This run uses the ASAP7 PDK with modified .lib files. The gates' delay, capacitance and power values were changed, so the results differ from those of the original ASAP7. The other PDK files (.lef, .gds, wire RC) are unchanged.

## src/rtl/seg7_scan_drv.sv

```systemverilog
// Scans four latched BCD digits onto a shared 7-segment bus with guard blanking, colon drive and blink.
// Optional feature macro: LZ_BLANK_EN (blank the hours-tens digit when it is zero).
module seg7_scan_drv #(
    parameter int SCAN_DIV     = 1000,
    parameter int GUARD        = 2,
    parameter int BLINK_FRAMES = 64
) (
    input  logic       clk_i,
    input  logic       rst_i,
    input  logic [3:0] digit0_i,
    input  logic [3:0] digit1_i,
    input  logic [3:0] digit2_i,
    input  logic [3:0] digit3_i,
    input  logic       colon_i,
    input  logic       blink_en_i,
    input  logic [3:0] blink_mask_i,
    output logic [6:0] seg_o,
    output logic [3:0] an_o,
    output logic       dp_o
);

    localparam int PW = (SCAN_DIV > 2) ? $clog2(SCAN_DIV) : 1;
    localparam int FW = (BLINK_FRAMES > 1) ? $clog2(BLINK_FRAMES) : 1;
    localparam logic [PW-1:0] PRE_LAST  = PW'(SCAN_DIV - 1);
    localparam logic [PW-1:0] GUARD_END = PW'(GUARD);
    localparam logic [FW-1:0] FR_LAST   = FW'(BLINK_FRAMES - 1);

    logic [PW-1:0]       pre_cnt, pre_nxt;
    logic [1:0]          idx, idx_nxt;
    logic [FW-1:0]       frame_cnt, frame_nxt;
    logic                phase, phase_nxt;
    logic [3:0][3:0]     sh_dig;
    logic                sh_colon, sh_blink;
    logic [3:0]          sh_mask;
    logic                shadow_ld;
    logic [6:0]          seg_nxt;
    logic [3:0]          an_nxt;
    logic                dp_nxt;
    logic [3:0]          digit_cur;
    logic                blank;

    function automatic logic [6:0] dec(input logic [3:0] d);
        case (d)
            4'd0:    dec = 7'h3F;
            4'd1:    dec = 7'h06;
            4'd2:    dec = 7'h5B;
            4'd3:    dec = 7'h4F;
            4'd4:    dec = 7'h66;
            4'd5:    dec = 7'h6D;
            4'd6:    dec = 7'h7D;
            4'd7:    dec = 7'h07;
            4'd8:    dec = 7'h7F;
            4'd9:    dec = 7'h6F;
            default: dec = 7'h40;
        endcase
    endfunction

    // State register, shadow latch and output registers
    always_ff @(posedge clk_i) begin
        if (rst_i) begin
            pre_cnt   <= '0;
            idx       <= '0;
            frame_cnt <= '0;
            phase     <= 1'b0;
            sh_dig    <= '0;
            sh_colon  <= 1'b0;
            sh_blink  <= 1'b0;
            sh_mask   <= '0;
            seg_o     <= '0;
            an_o      <= '0;
            dp_o      <= 1'b0;
        end else begin
            pre_cnt   <= pre_nxt;
            idx       <= idx_nxt;
            frame_cnt <= frame_nxt;
            phase     <= phase_nxt;
            if (shadow_ld) begin
                sh_dig   <= {digit3_i, digit2_i, digit1_i, digit0_i};
                sh_colon <= colon_i;
                sh_blink <= blink_en_i;
                sh_mask  <= blink_mask_i;
            end
            seg_o <= seg_nxt;
            an_o  <= an_nxt;
            dp_o  <= dp_nxt;
        end
    end

    // Next-state: slot prescaler, digit index, frame counter and blink phase
    always_comb begin
        pre_nxt   = pre_cnt + 1'b1;
        idx_nxt   = idx;
        frame_nxt = frame_cnt;
        phase_nxt = phase;
        shadow_ld = (idx == 2'd0) && (pre_cnt == '0);
        if (pre_cnt == PRE_LAST) begin
            pre_nxt = '0;
            idx_nxt = idx + 2'd1;
            if (idx == 2'd3) begin
                if (frame_cnt == FR_LAST) begin
                    frame_nxt = '0;
                    phase_nxt = ~phase;
                end else begin
                    frame_nxt = frame_cnt + 1'b1;
                end
            end
        end
    end

    // Output decode; the slot's first GUARD cycles stay dark so the anode switch never ghosts
    always_comb begin
        seg_nxt   = '0;
        an_nxt    = '0;
        dp_nxt    = 1'b0;
        digit_cur = sh_dig[idx];
        blank     = sh_blink && sh_mask[idx] && phase;
        if (pre_cnt >= GUARD_END) begin
            an_nxt  = 4'b0001 << idx;
            seg_nxt = dec(digit_cur);
            dp_nxt  = (idx == 2'd2) && sh_colon;
`ifdef LZ_BLANK_EN
            if ((idx == 2'd3) && (digit_cur == 4'd0))
                seg_nxt = '0;
`else
`endif
            if (blank) begin
                seg_nxt = '0;
                dp_nxt  = 1'b0;
            end
        end
    end

endmodule

```

## config.mk

```make
export PLATFORM = asap7
export DESIGN_NAME = seg7_scan_drv
export DESIGN_NICKNAME = d
export VERILOG_FILES = /design/src/rtl/seg7_scan_drv.sv
export SDC_FILE = /design/constraint.sdc
export NUM_CORES = 1
export LEC_CHECK = 0
export ABC_AREA = 1
export BC_NLDM_LIB_FILES = /design/modified/asap7sc7p5t_AO_RVT_FF_nldm_211120.lib /design/modified/asap7sc7p5t_INVBUF_RVT_FF_nldm_220122.lib /design/modified/asap7sc7p5t_OA_RVT_FF_nldm_211120.lib /design/modified/asap7sc7p5t_SIMPLE_RVT_FF_nldm_211120.lib /design/modified/asap7sc7p5t_SEQ_RVT_FF_nldm_220123.lib
export BUFFER_PORTS_ARGS = -buffer_cell BUFx2_ASAP7_75t_R
export CORE_MARGIN = 1
export CORE_UTILIZATION = 40
export CORNER = BC
export CTS_CLUSTER_SIZE = 24
export DETAILED_ROUTE_END_ITERATION = 16
export SKIP_CTS_REPAIR_TIMING = 1
export SLEW_MARGIN = 30
export SYNTH_ARGS = -nofsm -noshare
export SYNTH_HDL_FRONTEND = slang
export SYNTH_SLANG_ARGS = --single-unit
export TNS_END_PERCENT = 30
```

## constraint.sdc

```tcl
# times in ps, capacitances in fF
create_clock -name clk_i -period 498 [get_ports clk_i]
set_clock_uncertainty 20 [all_clocks]
set_input_delay 49.8 -clock clk_i [delete_from_list [all_inputs] [get_ports clk_i]]
set_output_delay 49.8 -clock clk_i [all_outputs]
set_load 10 [all_outputs]
```

## asap7_excerpts/config.mk

```make
# From asap7/config.mk (excerpt)
# A value set with ?= is a default, which the design's own settings replace.
export DONT_USE_CELLS          = *x1p*_ASAP7* *xp*_ASAP7*
export DONT_USE_CELLS          += SDF* ICG*
export IO_PLACER_H             ?= M4
export IO_PLACER_V             ?= M5
export MIN_ROUTING_LAYER       ?= M2
export MIN_CLK_ROUTING_LAYER   ?= M4
export MAX_ROUTING_LAYER       ?= M7
```

## asap7_excerpts/tech.lef

```lef
# From asap7/lef/asap7_tech_1x_201209.lef (excerpt)
LAYER M1
  TYPE ROUTING ;
  DIRECTION VERTICAL ;
  PITCH 0.036 ;
  WIDTH 0.018 ;
END M1
LAYER M2
  TYPE ROUTING ;
  DIRECTION HORIZONTAL ;
  WIDTH 0.018 ;
  PITCH 0.045 0.036 ;
END M2
LAYER M3
  TYPE ROUTING ;
  DIRECTION VERTICAL ;
  PITCH 0.036 ;
  WIDTH 0.018 ;
END M3
LAYER M4
  TYPE ROUTING ;
  DIRECTION HORIZONTAL ;
  PITCH 0.048 ;
  WIDTH 0.024 ;
END M4
LAYER M5
  TYPE ROUTING ;
  DIRECTION VERTICAL ;
  PITCH 0.048 ;
  WIDTH 0.024 ;
END M5
LAYER M6
  TYPE ROUTING ;
  DIRECTION HORIZONTAL ;
  PITCH 0.064 ;
  WIDTH 0.032 ;
END M6
LAYER M7
  TYPE ROUTING ;
  DIRECTION VERTICAL ;
  PITCH 0.064 ;
  WIDTH 0.032 ;
  TYPE ROUTING ;
  DIRECTION VERTICAL ;
END M7
# From asap7/lef/asap7sc7p5t_28_R_1x_220121a.lef (excerpt)
SITE asap7sc7p5t
  CLASS CORE ;
  SIZE 0.054 BY 0.270 ;
END asap7sc7p5t
```

## asap7_excerpts/setRC.tcl

```tcl
# From asap7/setRC.tcl (excerpt)
# kohm/um and fF/um, for estimates until the routed wires are extracted.
set_layer_rc -layer M2 -resistance 4.62311E-02 -capacitance 1.84542E-01
set_layer_rc -layer M3 -resistance 3.63251E-02 -capacitance 1.53955E-01
set_layer_rc -layer M4 -resistance 2.03083E-02 -capacitance 1.89434E-01
set_layer_rc -layer M5 -resistance 1.93005E-02 -capacitance 1.71593E-01
set_layer_rc -layer M6 -resistance 1.18619E-02 -capacitance 1.76146E-01
set_layer_rc -layer M7 -resistance 1.25311E-02 -capacitance 1.47030E-01
set_wire_rc -signal -resistance 3.23151E-02 -capacitance 1.73323E-01
set_wire_rc -clock -resistance 5.13971E-02 -capacitance 1.44549E-01
```

## asap7_excerpts/modified/cells.lib

```liberty
/* modified .lib: these are not the original PDK's values */
/* An excerpt, not the whole library; the values are the modified ones that the flow read. Cells:
   for some kinds of gate, the type with the most total area after synthesis of run 1. It also
   covers part of the worst setup path after layout of run 1. Delay tables are given for some arcs
   of that path, cut to the rows and columns near its slews and loads. Of an arc's conditions, only
   those that set its delay on the path are kept. The other tables are samples, cut to their first
   index points. Units and nominal conditions, the same in each file, are given once. Everything
   else is left out. */
/* /design/modified/asap7sc7p5t_AO_RVT_FF_nldm_211120.lib (modified) */
library (asap7sc7p5t_AO_RVT_FF_nldm_211120) {
  delay_model : table_lookup;
  capacitive_load_unit (1,ff);
  leakage_power_unit : "1pW";
  time_unit : "1ps";
  voltage_unit : "1V";
  nom_voltage : 0.77;
  lu_table_template (delay_template_7x7_x1) {
    variable_1 : input_net_transition;
    variable_2 : total_output_net_capacitance;
  }
  power_lut_template (power_template_7x7_x1) {
    variable_1 : input_transition_time;
    variable_2 : total_output_net_capacitance;
  }
  cell (AOI21x1_ASAP7_75t_R) {
    area : 0.11664;
    leakage_power () {
      value : 75.1371;
    }
    pin (Y) {
      direction : output;
      function : "(!A1 * !B) + (!A2 * !B)";
      timing () {
        related_pin : "B";
        timing_sense : negative_unate;
        timing_type : combinational;
        when : "(A1 * !A2)";
        cell_rise (delay_template_7x7_x1) {
          index_1 ("20, 40, 80");
          index_2 ("0.36, 0.72, 1.44");
          values ( \
            "7.38534, 8.35434, 10.1139", \
            "9.44795, 10.6964, 13.0093", \
            "12.253, 13.8912, 16.81" \
          );
        }
      }
      internal_power () {
        related_pin : "B";
        when : "(!A1 * !A2)";
        rise_power (power_template_7x7_x1) {
          index_1 ("5, 10, 20");
          index_2 ("0.36, 0.72");
          values ( \
            "0.3248, 0.329582", \
            "0.319334, 0.321987", \
            "0.323579, 0.324528" \
          );
        }
      }
    }
    pin (A1) {
      direction : input;
      capacitance : 1.48775;
      rise_capacitance : 1.46794;
      fall_capacitance : 1.48775;
    }
    pin (A2) {
      direction : input;
      capacitance : 1.30772;
      rise_capacitance : 1.30661;
      fall_capacitance : 1.30772;
    }
    pin (B) {
      direction : input;
      capacitance : 1.48994;
      rise_capacitance : 1.48994;
      fall_capacitance : 1.48696;
    }
  }
}
/* /design/modified/asap7sc7p5t_INVBUF_RVT_FF_nldm_220122.lib (modified) */
library (asap7sc7p5t_INVBUF_RVT_FF_nldm_211120) {
  lu_table_template (delay_template_7x7_x1) {
    variable_1 : input_net_transition;
    variable_2 : total_output_net_capacitance;
  }
  power_lut_template (power_template_7x7_x1) {
    variable_1 : input_transition_time;
    variable_2 : total_output_net_capacitance;
  }
  cell (BUFx12_ASAP7_75t_R) {
    area : 0.23328;
    pin (Y) {
      direction : output;
      function : "A";
      timing () {
        related_pin : "A";
        timing_sense : positive_unate;
        timing_type : combinational;
        cell_rise (delay_template_7x7_x1) {
          index_1 ("40, 80, 160");
          index_2 ("11.52, 23.04, 46.08");
          values ( \
            "24.7414, 27.8179, 33.2176", \
            "30.7515, 33.9336, 39.3821", \
            "38.4152, 41.832, 47.4319" \
          );
        }
      }
    }
    pin (A) {
      direction : input;
      capacitance : 1.65691;
      rise_capacitance : 1.65318;
      fall_capacitance : 1.65691;
    }
  }
  cell (BUFx12f_ASAP7_75t_R) {
    area : 0.26244;
    leakage_power () {
      value : 782.79;
    }
    pin (Y) {
      direction : output;
      function : "A";
    }
    pin (A) {
      direction : input;
      capacitance : 3.22617;
      rise_capacitance : 3.22617;
      fall_capacitance : 3.22017;
    }
  }
  cell (INVx1_ASAP7_75t_R) {
    area : 0.04374;
    leakage_power () {
      value : 47.9458;
    }
    pin (Y) {
      direction : output;
      function : "!A";
      timing () {
        related_pin : "A";
        timing_sense : negative_unate;
        timing_type : combinational;
        cell_rise (delay_template_7x7_x1) {
          index_1 ("5, 10, 20");
          index_2 ("0.72, 1.44, 2.88");
          values ( \
            "4.94214, 6.82132, 10.5011", \
            "6.34855, 8.42151, 12.0847", \
            "8.33889, 11.0924, 15.4313" \
          );
        }
      }
      internal_power () {
        related_pin : "A";
        rise_power (power_template_7x7_x1) {
          index_1 ("5, 10, 20");
          index_2 ("0.72, 1.44");
          values ( \
            "0.168603, 0.173646", \
            "0.162336, 0.165371", \
            "0.164525, 0.165711" \
          );
        }
      }
    }
    pin (A) {
      direction : input;
      capacitance : 0.629019;
      rise_capacitance : 0.628984;
      fall_capacitance : 0.629019;
    }
  }
}
/* /design/modified/asap7sc7p5t_OA_RVT_FF_nldm_211120.lib (modified) */
library (asap7sc7p5t_OA_RVT_FF_nldm_211120) {
  lu_table_template (delay_template_7x7_x1) {
    variable_1 : input_net_transition;
    variable_2 : total_output_net_capacitance;
  }
  cell (OAI21x1_ASAP7_75t_R) {
    area : 0.11664;
    leakage_power () {
      value : 141.025;
    }
    pin (Y) {
      direction : output;
      function : "(!A1 * !A2) + (!B)";
      timing () {
        related_pin : "A2";
        timing_sense : negative_unate;
        timing_type : combinational;
        cell_fall (delay_template_7x7_x1) {
          index_1 ("5, 10, 20, 40");
          index_2 ("1.44, 2.88, 5.76");
          values ( \
            "8.31157, 11.4839, 17.7572", \
            "9.39894, 12.5881, 18.8888", \
            "11.0681, 14.569, 21.1014", \
            "13.4919, 17.6348, 24.8813" \
          );
        }
      }
    }
    pin (A1) {
      direction : input;
      capacitance : 1.23921;
      rise_capacitance : 1.23921;
      fall_capacitance : 1.22492;
    }
    pin (A2) {
      direction : input;
      capacitance : 1.07892;
      rise_capacitance : 1.07761;
      fall_capacitance : 1.07892;
    }
    pin (B) {
      direction : input;
      capacitance : 1.37889;
      rise_capacitance : 1.37827;
      fall_capacitance : 1.37889;
    }
  }
}
/* /design/modified/asap7sc7p5t_SIMPLE_RVT_FF_nldm_211120.lib (modified) */
library (asap7sc7p5t_SIMPLE_RVT_FF_nldm_250407) {
  lu_table_template (delay_template_7x7) {
    variable_1 : input_net_transition;
    variable_2 : total_output_net_capacitance;
  }
  cell (AND3x1_ASAP7_75t_R) {
    area : 0.08748;
    cell_leakage_power : 85.7615;
    leakage_power () {
      value : 85.7615;
    }
    pin (Y) {
      direction : output;
      function : "(A * B * C)";
      timing () {
        related_pin : "B";
        timing_sense : positive_unate;
        timing_type : combinational;
        cell_rise (delay_template_7x7) {
          index_1 ("80, 160, 320");
          index_2 ("0.72, 1.44, 2.88");
          values ( \
            "16.7888, 18.5393, 21.4867", \
            "20.3344, 22.1987, 25.2659", \
            "25.1423, 27.2826, 30.5829" \
          );
        }
      }
      timing () {
        related_pin : "C";
        timing_sense : positive_unate;
        timing_type : combinational;
        cell_rise (delay_template_7x7) {
          index_1 ("5, 10");
          index_2 ("11.52, 23.04, 46.08");
          values ( \
            "30.3584, 49.6855, 88.2675", \
            "30.7918, 50.1219, 88.7059" \
          );
        }
      }
    }
    pin (A) {
      direction : input;
      capacitance : 0.829719;
      rise_capacitance : 0.828576;
      fall_capacitance : 0.829719;
    }
    pin (B) {
      direction : input;
      capacitance : 0.777808;
      rise_capacitance : 0.777808;
      fall_capacitance : 0.763621;
    }
    pin (C) {
      direction : input;
      capacitance : 0.81968;
      rise_capacitance : 0.81968;
      fall_capacitance : 0.804517;
    }
  }
  cell (NAND2x1_ASAP7_75t_R) {
    area : 0.08748;
    cell_leakage_power : 83.9762;
    leakage_power () {
      value : 83.9762;
    }
    pin (Y) {
      direction : output;
      function : "(!A) + (!B)";
      timing () {
        related_pin : "A";
        timing_sense : negative_unate;
        timing_type : combinational;
        cell_rise (delay_template_7x7) {
          index_1 ("5, 10");
          index_2 ("0.72, 1.44, 2.88");
          values ( \
            "5.73866, 7.22033, 10.1005", \
            "6.95155, 8.44207, 11.3418" \
          );
        }
      }
    }
    pin (A) {
      direction : input;
      capacitance : 1.38109;
      rise_capacitance : 1.38109;
      fall_capacitance : 1.338;
    }
    pin (B) {
      direction : input;
      capacitance : 1.3831;
      rise_capacitance : 1.38104;
      fall_capacitance : 1.3831;
    }
  }
  cell (NOR2x1_ASAP7_75t_R) {
    area : 0.08748;
    cell_leakage_power : 77.9839;
    leakage_power () {
      value : 77.9839;
    }
    pin (Y) {
      direction : output;
      function : "(!A * !B)";
      timing () {
        related_pin : "A";
        timing_sense : negative_unate;
        timing_type : combinational;
        cell_rise (delay_template_7x7) {
          index_1 ("5, 10");
          index_2 ("0.72, 1.44, 2.88");
          values ( \
            "7.48223, 9.5654, 13.6398", \
            "8.8262, 10.9759, 15.0707" \
          );
        }
      }
    }
    pin (A) {
      direction : input;
      capacitance : 1.23107;
      rise_capacitance : 1.18961;
      fall_capacitance : 1.23107;
    }
    pin (B) {
      direction : input;
      capacitance : 1.24773;
      rise_capacitance : 1.24773;
      fall_capacitance : 1.24552;
    }
  }
  cell (OR2x2_ASAP7_75t_R) {
    area : 0.08748;
    cell_leakage_power : 95.0511;
    leakage_power () {
      value : 95.0511;
    }
    pin (Y) {
      direction : output;
      function : "(A) + (B)";
      timing () {
        related_pin : "A";
        timing_sense : positive_unate;
        timing_type : combinational;
        cell_rise (delay_template_7x7) {
          index_1 ("5, 10");
          index_2 ("1.44, 2.88");
          values ( \
            "15.1407, 17.6373", \
            "16.7951, 19.2852" \
          );
        }
      }
    }
    pin (A) {
      direction : input;
      capacitance : 0.671719;
      rise_capacitance : 0.656968;
      fall_capacitance : 0.671719;
    }
    pin (B) {
      direction : input;
      capacitance : 0.669289;
      rise_capacitance : 0.669289;
      fall_capacitance : 0.668621;
    }
  }
  cell (XOR2x2_ASAP7_75t_R) {
    area : 0.16038;
    cell_leakage_power : 263.392;
    leakage_power () {
      value : 263.392;
    }
    pin (Y) {
      direction : output;
      function : "(A * !B) + (!A * B)";
      timing () {
        related_pin : "A";
        timing_sense : non_unate;
        timing_type : combinational;
        cell_rise (delay_template_7x7) {
          index_1 ("5, 10");
          index_2 ("1.44, 2.88");
          values ( \
            "20.8891, 23.227", \
            "22.216, 24.5576" \
          );
        }
      }
    }
    pin (A) {
      direction : input;
      capacitance : 1.21491;
      rise_capacitance : 1.12084;
      fall_capacitance : 1.21491;
    }
    pin (B) {
      direction : input;
      capacitance : 1.31972;
      rise_capacitance : 1.31972;
      fall_capacitance : 1.31174;
    }
  }
}
/* /design/modified/asap7sc7p5t_SEQ_RVT_FF_nldm_220123.lib (modified) */
library (asap7sc7p5t_SEQ_RVT_FF_nldm_220123) {
  lu_table_template (delay_template_7x7) {
    variable_1 : input_net_transition;
    variable_2 : total_output_net_capacitance;
  }
  power_lut_template (passive_power_template_7x1) {
    variable_1 : input_transition_time;
  }
  cell (DFFHQNx1_ASAP7_75t_R) {
    area : 0.2916;
    leakage_power () {
      value : 224.54;
    }
    pin (QN) {
      direction : output;
      function : "IQN";
      timing () {
        related_pin : "CLK";
        timing_sense : non_unate;
        timing_type : rising_edge;
        cell_rise (delay_template_7x7) {
          index_1 ("20, 40");
          index_2 ("11.52, 23.04");
          values ( \
            "58.1141, 82.7415", \
            "61.1181, 85.749" \
          );
        }
      }
    }
    pin (CLK) {
      direction : input;
      capacitance : 0.495909;
      rise_capacitance : 0.491577;
      fall_capacitance : 0.495909;
      internal_power () {
        when : "(!D * !QN)";
        fall_power (passive_power_template_7x1) {
          index_1 ("5, 10, 20");
          values ( \
            "0.598549, 0.593718, 0.589418" \
          );
        }
      }
    }
    pin (D) {
      direction : input;
      capacitance : 0.590282;
      rise_capacitance : 0.590282;
      fall_capacitance : 0.588293;
    }
    ff (IQN,IQNN) {
      clocked_on : "CLK";
      next_state : "!D";
    }
  }
}
```

Results with the modified .lib:
# Use of the excerpt's cells after synthesis of run 1
# synth_cell_usage
cell_type	n	total_area_um2
DFFHQNx1	53	15.455
AOI21x1	42	4.899
INVx1	78	3.412
NAND2x1	34	2.974
OAI21x1	23	2.683
AND3x1	18	1.575
XOR2x2	5	0.802
BUFx12f	3	0.787
NOR2x1	9	0.787
OR2x2	1	0.087
types not in the excerpt (15)	67	6.896
total	333	40.357

# Worst setup path after layout of run 1, arc by arc
# Loads are pin plus wire capacitance. Wire resistance can move a delay away from a plain table lookup.
# layout_path_start
path_kind	register to register
launch_clock_arrival_ps	36.8
# layout_arcs
cell_type	arc	edges	wire_delay_in_ps	input_transition_ps	load_cap_fF	cell_delay_ps	out_arrival_ps
DFFHQNx1	CLK -> QN	rise -> rise	0.0	28.9	20.46	77.5	114.3
AND3x1	B -> Y	rise -> rise	1.0	107.5	0.91	18.5	133.7
AND3x1	C -> Y	rise -> rise	0.1	7.6	22.92	46.6	180.5
BUFx12	A -> Y	rise -> rise	0.9	95.7	21.32	33.5	214.9
BUFx6f	A -> Y	rise -> rise	2.7	21.3	16.81	19.1	236.7
OAI21x1	A2 -> Y	rise -> fall	0.9	19.6	1.54	11.2	248.8
AOI21x1	B -> Y	fall -> rise	0.1	30.1	0.69	9.4	258.4
# layout_capture
t_arrival_ps	258.5
required_time_ps	509.3
path_slack_ps	250.8

Results with the modified .lib:
==> results of run 1 <==
## through the flow
stage / hold WS (ps) / setup WS, ps / power [mW] / util
finish: 2.46 / 251 / 0.306 / 0.469
global route: 0.264 / 244 / 0.317 / 0.469
CTS: -1.11 / 249 / 0.306 / 0.456
detailed placement: 9.34 / 248 / 0.237 / 0.449
global placement: 9.27 / 236 / 0.234 / 0.445
floorplan: 8.41 / 332 / 0.229 / -
## kinds of logic (layout without fill, tap and decap cells)
kind of cell / count (synthesis) / in the layout / synth area share
buffers and inverters: 92 / 143 / 0.133
XOR/XNOR: 5 / 5 / 0.0199
AO/OA/AOI/OAI: 97 / 97 / 0.264
flip-flops: 53 / 53 / 0.383
AND/OR/NAND/NOR: 86 / 86 / 0.201
## state kept, by name, summed over array words and instances, names as in the netlist
signal and cells:
sh_dig 16, pre_cnt 10, seg_o 7, frame_cnt 6
an_o 4, sh_mask 4, idx 2, dp_o 1
phase 1, sh_blink 1, sh_colon 1
## worst max-delay path: stages, from the launching register on
cell	delay [ps]
DFFHQNx1	77
AND3x1	18
AND3x1	47
BUFx12	33
BUFx6f	19
OAI21x1	11
AOI21x1	9
## area by class of cell
| cell class | count | area [sq um] |
|---|---|---|
| Clock inverter | 1 | 0.0437 |
| Timing Repair Buffer | 55 | 4.24 |
| Sequential cell | 53 | 15.5 |
| Multi-Input combinational cell | 188 | 19.6 |
| Inverter | 80 | 3.57 |
| Clock buffer | 7 | 0.598 |
| Tap cell | 72 | 2.10 |
| Fill cell | 535 | 51.5 |
## placed cells by master, fill, tap and decap left out, drive strengths merged
cell    instances
NOR2            9
OA21            1
AOI22           2
AND3           18
BUF            62
AOI211          1
OR2             1
OAI21          23
AND2           17
AO21           28
AND4            3
NAND3           1
XOR2            5
AOI21          42
NAND2          37
DFFHQN         53
INV            81
## metal layers
metal,vias up,part of all wire
M1,1131,-
M2,1298,0.45
M3,69,0.46
M4,20,0.058
M5,0,0.037
M6,0,0
M7,-,0
## final timing paths
check            endpoint
max            sh_dig[13]
min            sh_mask[1]
max reg2reg    sh_dig[13]
min reg2reg  frame_cnt[1]
## power breakdown
group	switching, mW	leakage (nW)	internal [mW]
Clock	0.0501	0.611	0.0222
Combinational	0.0572	22.2	0.0298
Sequential	0.00359	12.8	0.143
Total	0.111	35.7	0.195
==> impl_metrics.py, run 1 <==
metrics = {
    "run_status": {
        "status": "finished clean",
    },
    "clocking": {
        "htreeDepth": 2,
        "numCtsBuffers": 5,
        "cts.path.max_buffers": 2,
        "clk_pin_slew_worst_paths_ps": 29,
        "clk_latency_ps": 39,
        "cts_sinks": 53,
        "cts_root_buf": "BUFx2",
        "cts_tree": "done",
    },
    "routing": {
        "totalWireLength_um": 590,
        "routed-wl-m3_um": 269,
        "wl_m4_um": 34,
        "dr.first_iter.drc_count": 51,
        "antenna_left": 0,
        "route.detailed.drc": 0,
        "viasPerCell": 5.52,
        "wl_per_cell_um": 1.29,
        "dr.pass1.iters": 3,
        "wl_m2_um": 264,
        "num_vias": 2518,
    },
    "timing": {
        "hold_violations": 0,
        "fmax_mhz": 4050,
        "post-route-min-period_ps": 247,
        "setup_tns_ps": 0,
        "timing.final.crit_share": 0.496,
        "drv_slew": 0,
        "rsz0062_at_grt": "no",
        "slew_headroom": 0.638,
        "setup_viol": 0,
        "worst_pin_slew_ps": 116,
    },
    "global_routing": {
        "grt_pass1_vias": 2374,
        "grtUsagem2": 0.119,
        "use_m3": 0.0981,
        "gr-total-overflow": 0,
        "grt_pass1_wl_mm": 1.01,
        "grt_max_degree": 26,
        "grt-busiest-layer": "M2",
        "grt.total_usage": 0.0515,
        "m4_usage": 0.0187,
    },
    "synthesis": {
        "syn_area_sq_um": 40.4,
        "netlist-cell-type-count": 25,
        "synthTopCellsByArea": "DFFHQNx1, AOI21x1, INVx1, NAND2x1, OAI21x1",
        "synth_top_area_frac": 0.383,
        "syn_nets": 357,
        "synth-seq-cells": 53,
        "synth_async_sr_flop_share": 0,
        "yosysMostFrequentCell": "INVx1",
        "synth_area_leader_cell": "DFFHQNx1",
        "avgSynthCellArea_sq_um": 0.121,
        "yosys_warnings": 1,
        "synthCells": 333,
        "synth_ff_type": "DFFHQNx1",
        "synthTopCellsByCount": "INVx1, DFFHQNx1, AOI21x1",
        "yosysSeqAreaShare": 0.383,
    },
    "pwr": {
        "leakagePower_nw": 35.7,
        "ir_drop_v": 0.00222,
        "power_density_nw_per_um2": 6720,
    },
    "place": {
        "dp_hpwl_um": 461,
        "port-buffer-count": 35,
        "place_area_sq_um": 43.6,
        "place.gp.congestion": 0.510,
        "post-place-cells": 430,
    },
    "finish": {
        "synthToLayoutAreaGrowth_pct": 12.9,
        "stdcell_area_sq_um": 45.6,
        "n_antenna_cell": 0,
        "drive_gt1_frac": 0.245,
        "layout.nets": 407,
        "stdcell_count": 456,
    },
    "floorplanning": {
        "initial_core_util": 0.416,
        "rows": 36,
        "die_h_um": 12.0,
        "io_pins": 36,
        "die_x_um": 12.0,
        "dieArea_sq_um": 145,
        "core_region_area_sq_um": 97.1,
    },
    "run": {
        "cap_viol_max_count": 0,
    },
    "setup_path": {
        "required_ps": 509,
        "worstSetupEndpointType": "flip-flop",
        "r2r_slack_ps": 251,
        "crit_fanout": 17,
        "crit_start": "idx[0]",
        "rr_startpoint": "idx[0]",
        "rr_worst_depth": 6,
        "arrival_ps": 258,
        "path_class": "flip-flop to flip-flop",
        "crit_path_start_kind": "flip-flop",
    },
    "worst_hold_path": {
        "hp-start": "blink_mask_i[1]",
        "worst_hold_path_type": "input port to flip-flop",
        "min_delay_path_depth": 3,
    },
}
Power figures use the tool's default switching activity.
==> run 2, diff against run 1 <==
clock period = 250 ps   (was 498 ps; I/O delays follow)
Results with the modified .lib:
==> run 2 against run 1 <==
Maximum frequency grew 29%. First-iteration DRC count is 53% lower. Highest routed layer unchanged. Largest power group unchanged. Power is 100% higher. Hold slack better by 3.1 ps. Count of clock-buffer cells in the layout shrank 1. Combinational power rose by 120%.
==> impl_metrics.py, run 2 (synthesis results as in run 1) <==
metrics = {
    "clocking": {
        "cts.path.max_buffers": 2,
        "cts_root_buf": "BUFx2",
        "clk_latency_ps": 38,
        "cts_tree": "done",
        "clk_pin_slew_worst_paths_ps": 29,
        "htreeDepth": 2,
        "cts_sinks": 53,
        "numCtsBuffers": 5,
    },
    "routing": {
        "dr.pass1.iters": 2,
        "wl_per_cell_um": 1.24,
        "antenna_left": 0,
        "dr.first_iter.drc_count": 24,
        "totalWireLength_um": 629,
        "route.detailed.drc": 0,
        "num_vias": 2752,
        "viasPerCell": 5.43,
    },
    "global_routing": {
        "grt.total_usage": 0.0524,
        "gr-total-overflow": 0,
        "grt_pass1_vias": 2367,
        "grt_max_degree": 45,
        "grt_pass1_wl_mm": 1.03,
    },
    "pwr": {
        "leakagePower_nw": 38.9,
        "p_total_mw": 0.613,
        "power_density_nw_per_um2": 12500,
        "p_comb_frac": 0.307,
        "switching_share": 0.361,
        "ir_drop_v": 0.00356,
        "p_switching_mw": 0.221,
        "power.internal_mw": 0.392,
        "pwr-share-clk": 0.216,
        "seqPwrFrac": 0.477,
    },
    "timing": {
        "fmax_mhz": 5210,
        "rsz0062_at_grt": "no",
        "post-route-min-period_ps": 192,
        "worst_pin_slew_ps": 125,
        "timing.final.ws_setup_ps": 58.2,
        "timing.final.crit_share": 0.767,
        "drv_slew": 0,
        "setup_viol": 0,
        "hold_violations": 0,
        "setup_tns_ps": 0,
        "slew_headroom": 0.611,
    },
    "place": {
        "port-buffer-count": 35,
        "pre_cts_slack_ps": 58.5,
        "dp_hpwl_um": 457,
        "post-place-cells": 431,
        "place.gp.congestion": 0.519,
    },
    "floorplanning": {
        "rows": 36,
        "dieArea_sq_um": 145,
        "core_region_area_sq_um": 97.1,
        "die_h_um": 12.0,
        "die_x_um": 12.0,
        "initial_core_util": 0.416,
        "io_pins": 36,
    },
    "setup_path": {
        "worstSetupEndpointType": "flip-flop",
        "arrival_ps": 203,
        "cpPeakStageDelay_ps": 61,
        "crit_fanout": 9,
        "path_class": "flip-flop to flip-flop",
        "path_cells": "NOR2x1, AND3x1, NAND2x1, AND3x1",
        "required_ps": 261,
        "crit_path_start_kind": "flip-flop",
        "crit_slowest_cell": "DFFHQNx1",
        "cpMostUsedCell": "AND3x1",
    },
    "finish": {
        "fillers": 533,
        "regMostFlops": "sh_dig",
        "largestRegisters": "sh_dig: 16 flops, pre_cnt: 10 flops, seg_o: 7 flops",
        "layout.nets": 459,
        "stdcell_count": 507,
        "final_common_cell": "BUFx2",
        "n_antenna_cell": 0,
        "layout_common_cells": "BUFx2, INVx1, DFFHQNx1, AOI21x1, NAND2x1",
        "drive_gt1_frac": 0.333,
        "largest_reg_flops": 16,
        "post-route-util": 0.506,
        "synthToLayoutAreaGrowth_pct": 21.7,
        "seq_area_sq_um": 15.5,
        "multiInputGateArea_sq_um": 19.6,
    },
    "run": {
        "cap_viol_max_count": 0,
    },
    "run_status": {
        "status": "finished clean",
    },
    "worst_hold_path": {
        "worst_hold_path_type": "input port to flip-flop",
    },
}
[run 2: cell count changes in the layout (fill, tap and decap cells not counted), sizes merged]
cell / delta
BUF: +51
[run 2: routing by layer]
metal | routed length [um] | GRT usage | vias to the layer above
M7 | 0 | 0 | -
M6 | 0 | 0 | 0
M5 | 21 | 0.0171 | 0
M4 | 35 | 0.0195 | 21
M3 | 294 | 0.0966 | 74
M2 | 277 | 0.123 | 1423
M1 | - | - | 1234
[run 2: per-stage QoR]
stage / area (sq um) / hold WS (ps)
3_3_place_gp: 43.6 / 9.65
6_report: 49.1 / 5.57
4_1_cts: 44.1 / -25.2
5_1_grt: 49.1 / 4.86
3_5_place_dp: 43.6 / 9.62
2_1_floorplan: 40.4 / 6.77
[run 2: path summary, 6_finish.rpt]
check | startpoint | endpoint | slack, ps | cells after the start
setup / recovery | idx[0] | frame_cnt[0] | 58 | 4
hold / removal | digit3_i[3] | sh_dig[15] | 6 | 6
setup reg to reg | idx[0] | frame_cnt[0] | 58 | 4
hold reg to reg | frame_cnt[1] | frame_cnt[1] | 10 | 1
[run 2: layout make-up]
cell class | count | share of cell area
clock inverter | 1 | 0.000891
sequential | 53 | 0.315
tap | 72 | 0.0428
timing repair buffer | 107 | 0.161
inverter | 80 | 0.0727
multi-input combinational | 188 | 0.398
clock buffer | 6 | 0.00980
[run 2: worst max-delay path: cells and delay by family (launching register included)]
| family | cells | cell delay, ps |
|---|---|---|
| flops | 1 | 61 |
| simple gates | 4 | 102 |
[run 2: power groups by stage]
| stage | Combinational [mW] | Sequential [mW] | Clock (mW) |
|---|---|---|---|
| detailed placement | 0.166 | 0.302 | 0 |
| global placement | 0.165 | 0.302 | 0 |
| global route | 0.197 | 0.293 | 0.143 |
| finish | 0.188 | 0.292 | 0.133 |
| floorplan | 0.154 | 0.302 | 0 |
| CTS | 0.166 | 0.292 | 0.136 |
==> run 3, diff against run 2 <==
ABC_AREA = 0   (was 1)
clock period = 170 ps   (was 250 ps; I/O delays follow)
Results with the modified .lib:
==> run 3 against run 2 <==
The flow now finishes with violations (setup timing). Worst setup slack lost 100 ps. Register-to-register slack worse by 100 ps. Final cell count decreased by 5.9%.
==> impl_metrics.py, run 3 <==
metrics = {
    "setup_path": {
        "crit_start": "pre_cnt[0]",
        "cpMostUsedCell": "OR5x1",
        "r2r_end": "phase",
        "cpPeakStageDelay_ps": 38,
        "r2r_slack_ps": -42,
        "required_ps": 181,
        "path_class": "flip-flop to flip-flop",
        "cp_num_buf_inv": 1,
        "crit_path_start_kind": "flip-flop",
        "rr_worst_depth": 6,
        "path_cells": "OR3x1, OR5x1, BUFx3, OR5x1, XOR2x2, AND2x2",
        "rr_startpoint": "pre_cnt[0]",
        "crit_slowest_cell": "DFFHQNx2",
        "cp.depth": 6,
        "arrival_ps": 223,
        "crit_fanout": 4,
        "worstSetupEndpointType": "flip-flop",
        "critPathTopFamily": "simple AND/OR/NAND/NOR gates",
    },
    "floorplanning": {
        "io_pins": 36,
        "core_region_area_sq_um": 86.3,
        "die_h_um": 11.4,
        "rows": 34,
        "initial_core_util": 0.413,
        "dieArea_sq_um": 131,
        "die_x_um": 11.4,
    },
    "place": {
        "port-buffer-count": 35,
        "place.gp.congestion": 0.502,
        "pre_cts_slack_ps": -41.6,
        "dp_hpwl_um": 462,
        "place_area_sq_um": 45.4,
    },
    "timing": {
        "hold_violations": 0,
        "setup_viol": 42,
        "drv_slew": 0,
        "timing.final.ws_setup_ps": -42.1,
        "setup_tns_ps": -708,
        "slew_headroom": 0.856,
        "timing.final.crit_share": 1.25,
        "worst_pin_slew_ps": 46.2,
        "fmax_mhz": 4710,
        "rsz0062_at_grt": "yes",
        "post-route-min-period_ps": 212,
    },
    "worst_hold_path": {
        "hp-start": "blink_mask_i[1]",
        "min_to": "sh_mask[1]",
        "min_delay_path_depth": 4,
        "worst_hold_path_type": "input port to flip-flop",
    },
    "global_routing": {
        "gr-total-overflow": 0,
        "grt.total_usage": 0.0587,
        "grt_pass1_vias": 2327,
        "grt_max_degree": 30,
        "grt_pass1_wl_mm": 1.04,
    },
    "routing": {
        "num_vias": 2763,
        "route.detailed.drc": 0,
        "antenna_left": 0,
        "dr.first_iter.drc_count": 53,
        "wl_per_cell_um": 1.42,
        "dr.pass1.iters": 2,
        "totalWireLength_um": 678,
        "viasPerCell": 5.79,
    },
    "synthesis": {
        "syn_nets": 279,
        "syn_area_sq_um": 35.6,
        "synth_area_leader_cell": "DFFHQNx1",
        "synthTopCellsByArea": "DFFHQNx1, OA211x2, NAND2x1, AND2x2, AO211x2",
        "avgSynthCellArea_sq_um": 0.140,
        "synth_ff_type": "DFFHQNx1",
        "synth_async_sr_flop_share": 0,
        "yosys_warnings": 1,
        "synthCells": 255,
        "synth-seq-cells": 53,
        "synthTopCellsByCount": "DFFHQNx1, OA211x2, NAND2x1",
        "yosysMostFrequentCell": "DFFHQNx1",
        "netlist-cell-type-count": 26,
        "yosysSeqAreaShare": 0.434,
        "synth_top_area_frac": 0.434,
    },
    "finish": {
        "synthToLayoutAreaGrowth_pct": 42.5,
        "largest_reg_flops": 16,
        "regMostFlops": "sh_dig",
        "layout.nets": 432,
        "stdcell_area_sq_um": 50.8,
        "layout_common_cells": "BUFx2, BUFx3, DFFHQNx1, OA211x2, NAND2x1",
        "final_common_cell": "BUFx2",
        "largestRegisters": "sh_dig: 16 flops, pre_cnt: 10 flops, seg_o: 7 flops",
        "drive_gt1_frac": 0.611,
        "n_antenna_cell": 0,
    },
    "pwr": {
        "leakagePower_nw": 51.0,
        "p_total_mw": 0.967,
        "ir_drop_v": 0.00482,
        "power_density_nw_per_um2": 19100,
    },
    "run": {
        "cap_viol_max_count": 0,
    },
    "clocking": {
        "cts_root_buf": "BUFx2",
        "cts.path.max_buffers": 2,
        "clk_latency_ps": 38,
        "clk_pin_slew_worst_paths_ps": 29,
        "cts_tree": "done",
        "numCtsBuffers": 5,
        "cts_sinks": 53,
        "htreeDepth": 2,
    },
    "run_status": {
        "status": "finished with violations",
        "violations": "setup timing",
    },
}
## run 3: cell count changes after synthesis, sizes merged, moves of 7 or more
cell / previous run / this run
OA211: 0 / 29
INV: 80 / 20
AO21: 28 / 9
OAI21: 23 / 9
AOI21: 42 / 3
OR3: 0 / 7
NAND2: 37 / 27
## run 3: how the worst max path moves through the flow
| stage | to | slack (ps) |
|---|---|---|
| 2_1_floorplan | frame_cnt[3] | -60 |
| 5_1_grt | phase | -46 |
| 3_3_place_gp | phase | -40 |
| 4_1_cts | phase | -42 |
| 6_report | phase | -42 |
| 3_5_place_dp | phase | -42 |
## run 3: where the power goes
part / switching, mW / internal (mW)
logic: 0.153 / 0.168
registers: 0.0212 / 0.423
clock network: 0.144 / 0.0587
total: 0.318 / 0.649
## run 3: area by class of cell
type | instances | area (sq um)
Clock buffer | 6 | 0.481
Clock inverter | 2 | 0.117
Fill cell | 471 | 35.5
Inverter | 20 | 0.919
Multi-Input combinational cell | 168 | 18.5
Sequential cell | 53 | 15.5
Tap cell | 68 | 1.98
Timing Repair Buffer | 160 | 13.3
## run 3: metal layers
layer  GRT usage  vias to the layer above  wire length, um
M1             -                     1197                -
M2         0.142                     1450              287
M3         0.110                       97              330
M4        0.0168                       19               38
M5        0.0183                        0               21
M6             0                        0                0
M7             0                        -                0
## run 3: through the flow
stage / util / instances / hold slack [ps]
2_1_floorplan: - / 255 / -4.64
3_3_place_gp: 0.526 / 410 / 12.4
3_5_place_dp: 0.526 / 410 / 12.9
4_1_cts: 0.533 / 418 / -29.6
5_1_grt: 0.589 / 477 / 0.273
6_report: 0.589 / 477 / 0.768
## run 3: kinds of logic after synthesis
logic type	after synthesis	synth area share
buffers and inverters	34	0.0536
and+or+nand+nor	90	0.228
DFF	53	0.434
AOI/OAI and AO/OA	70	0.249
xor gates and xnor gates	8	0.0360
## run 3: tightest hold or removal path, delay by kind of cell
family / cells / cell delay (ps)
AOI/OAI and AO/OA: 1 / 22
buffers and inverters: 3 / 30
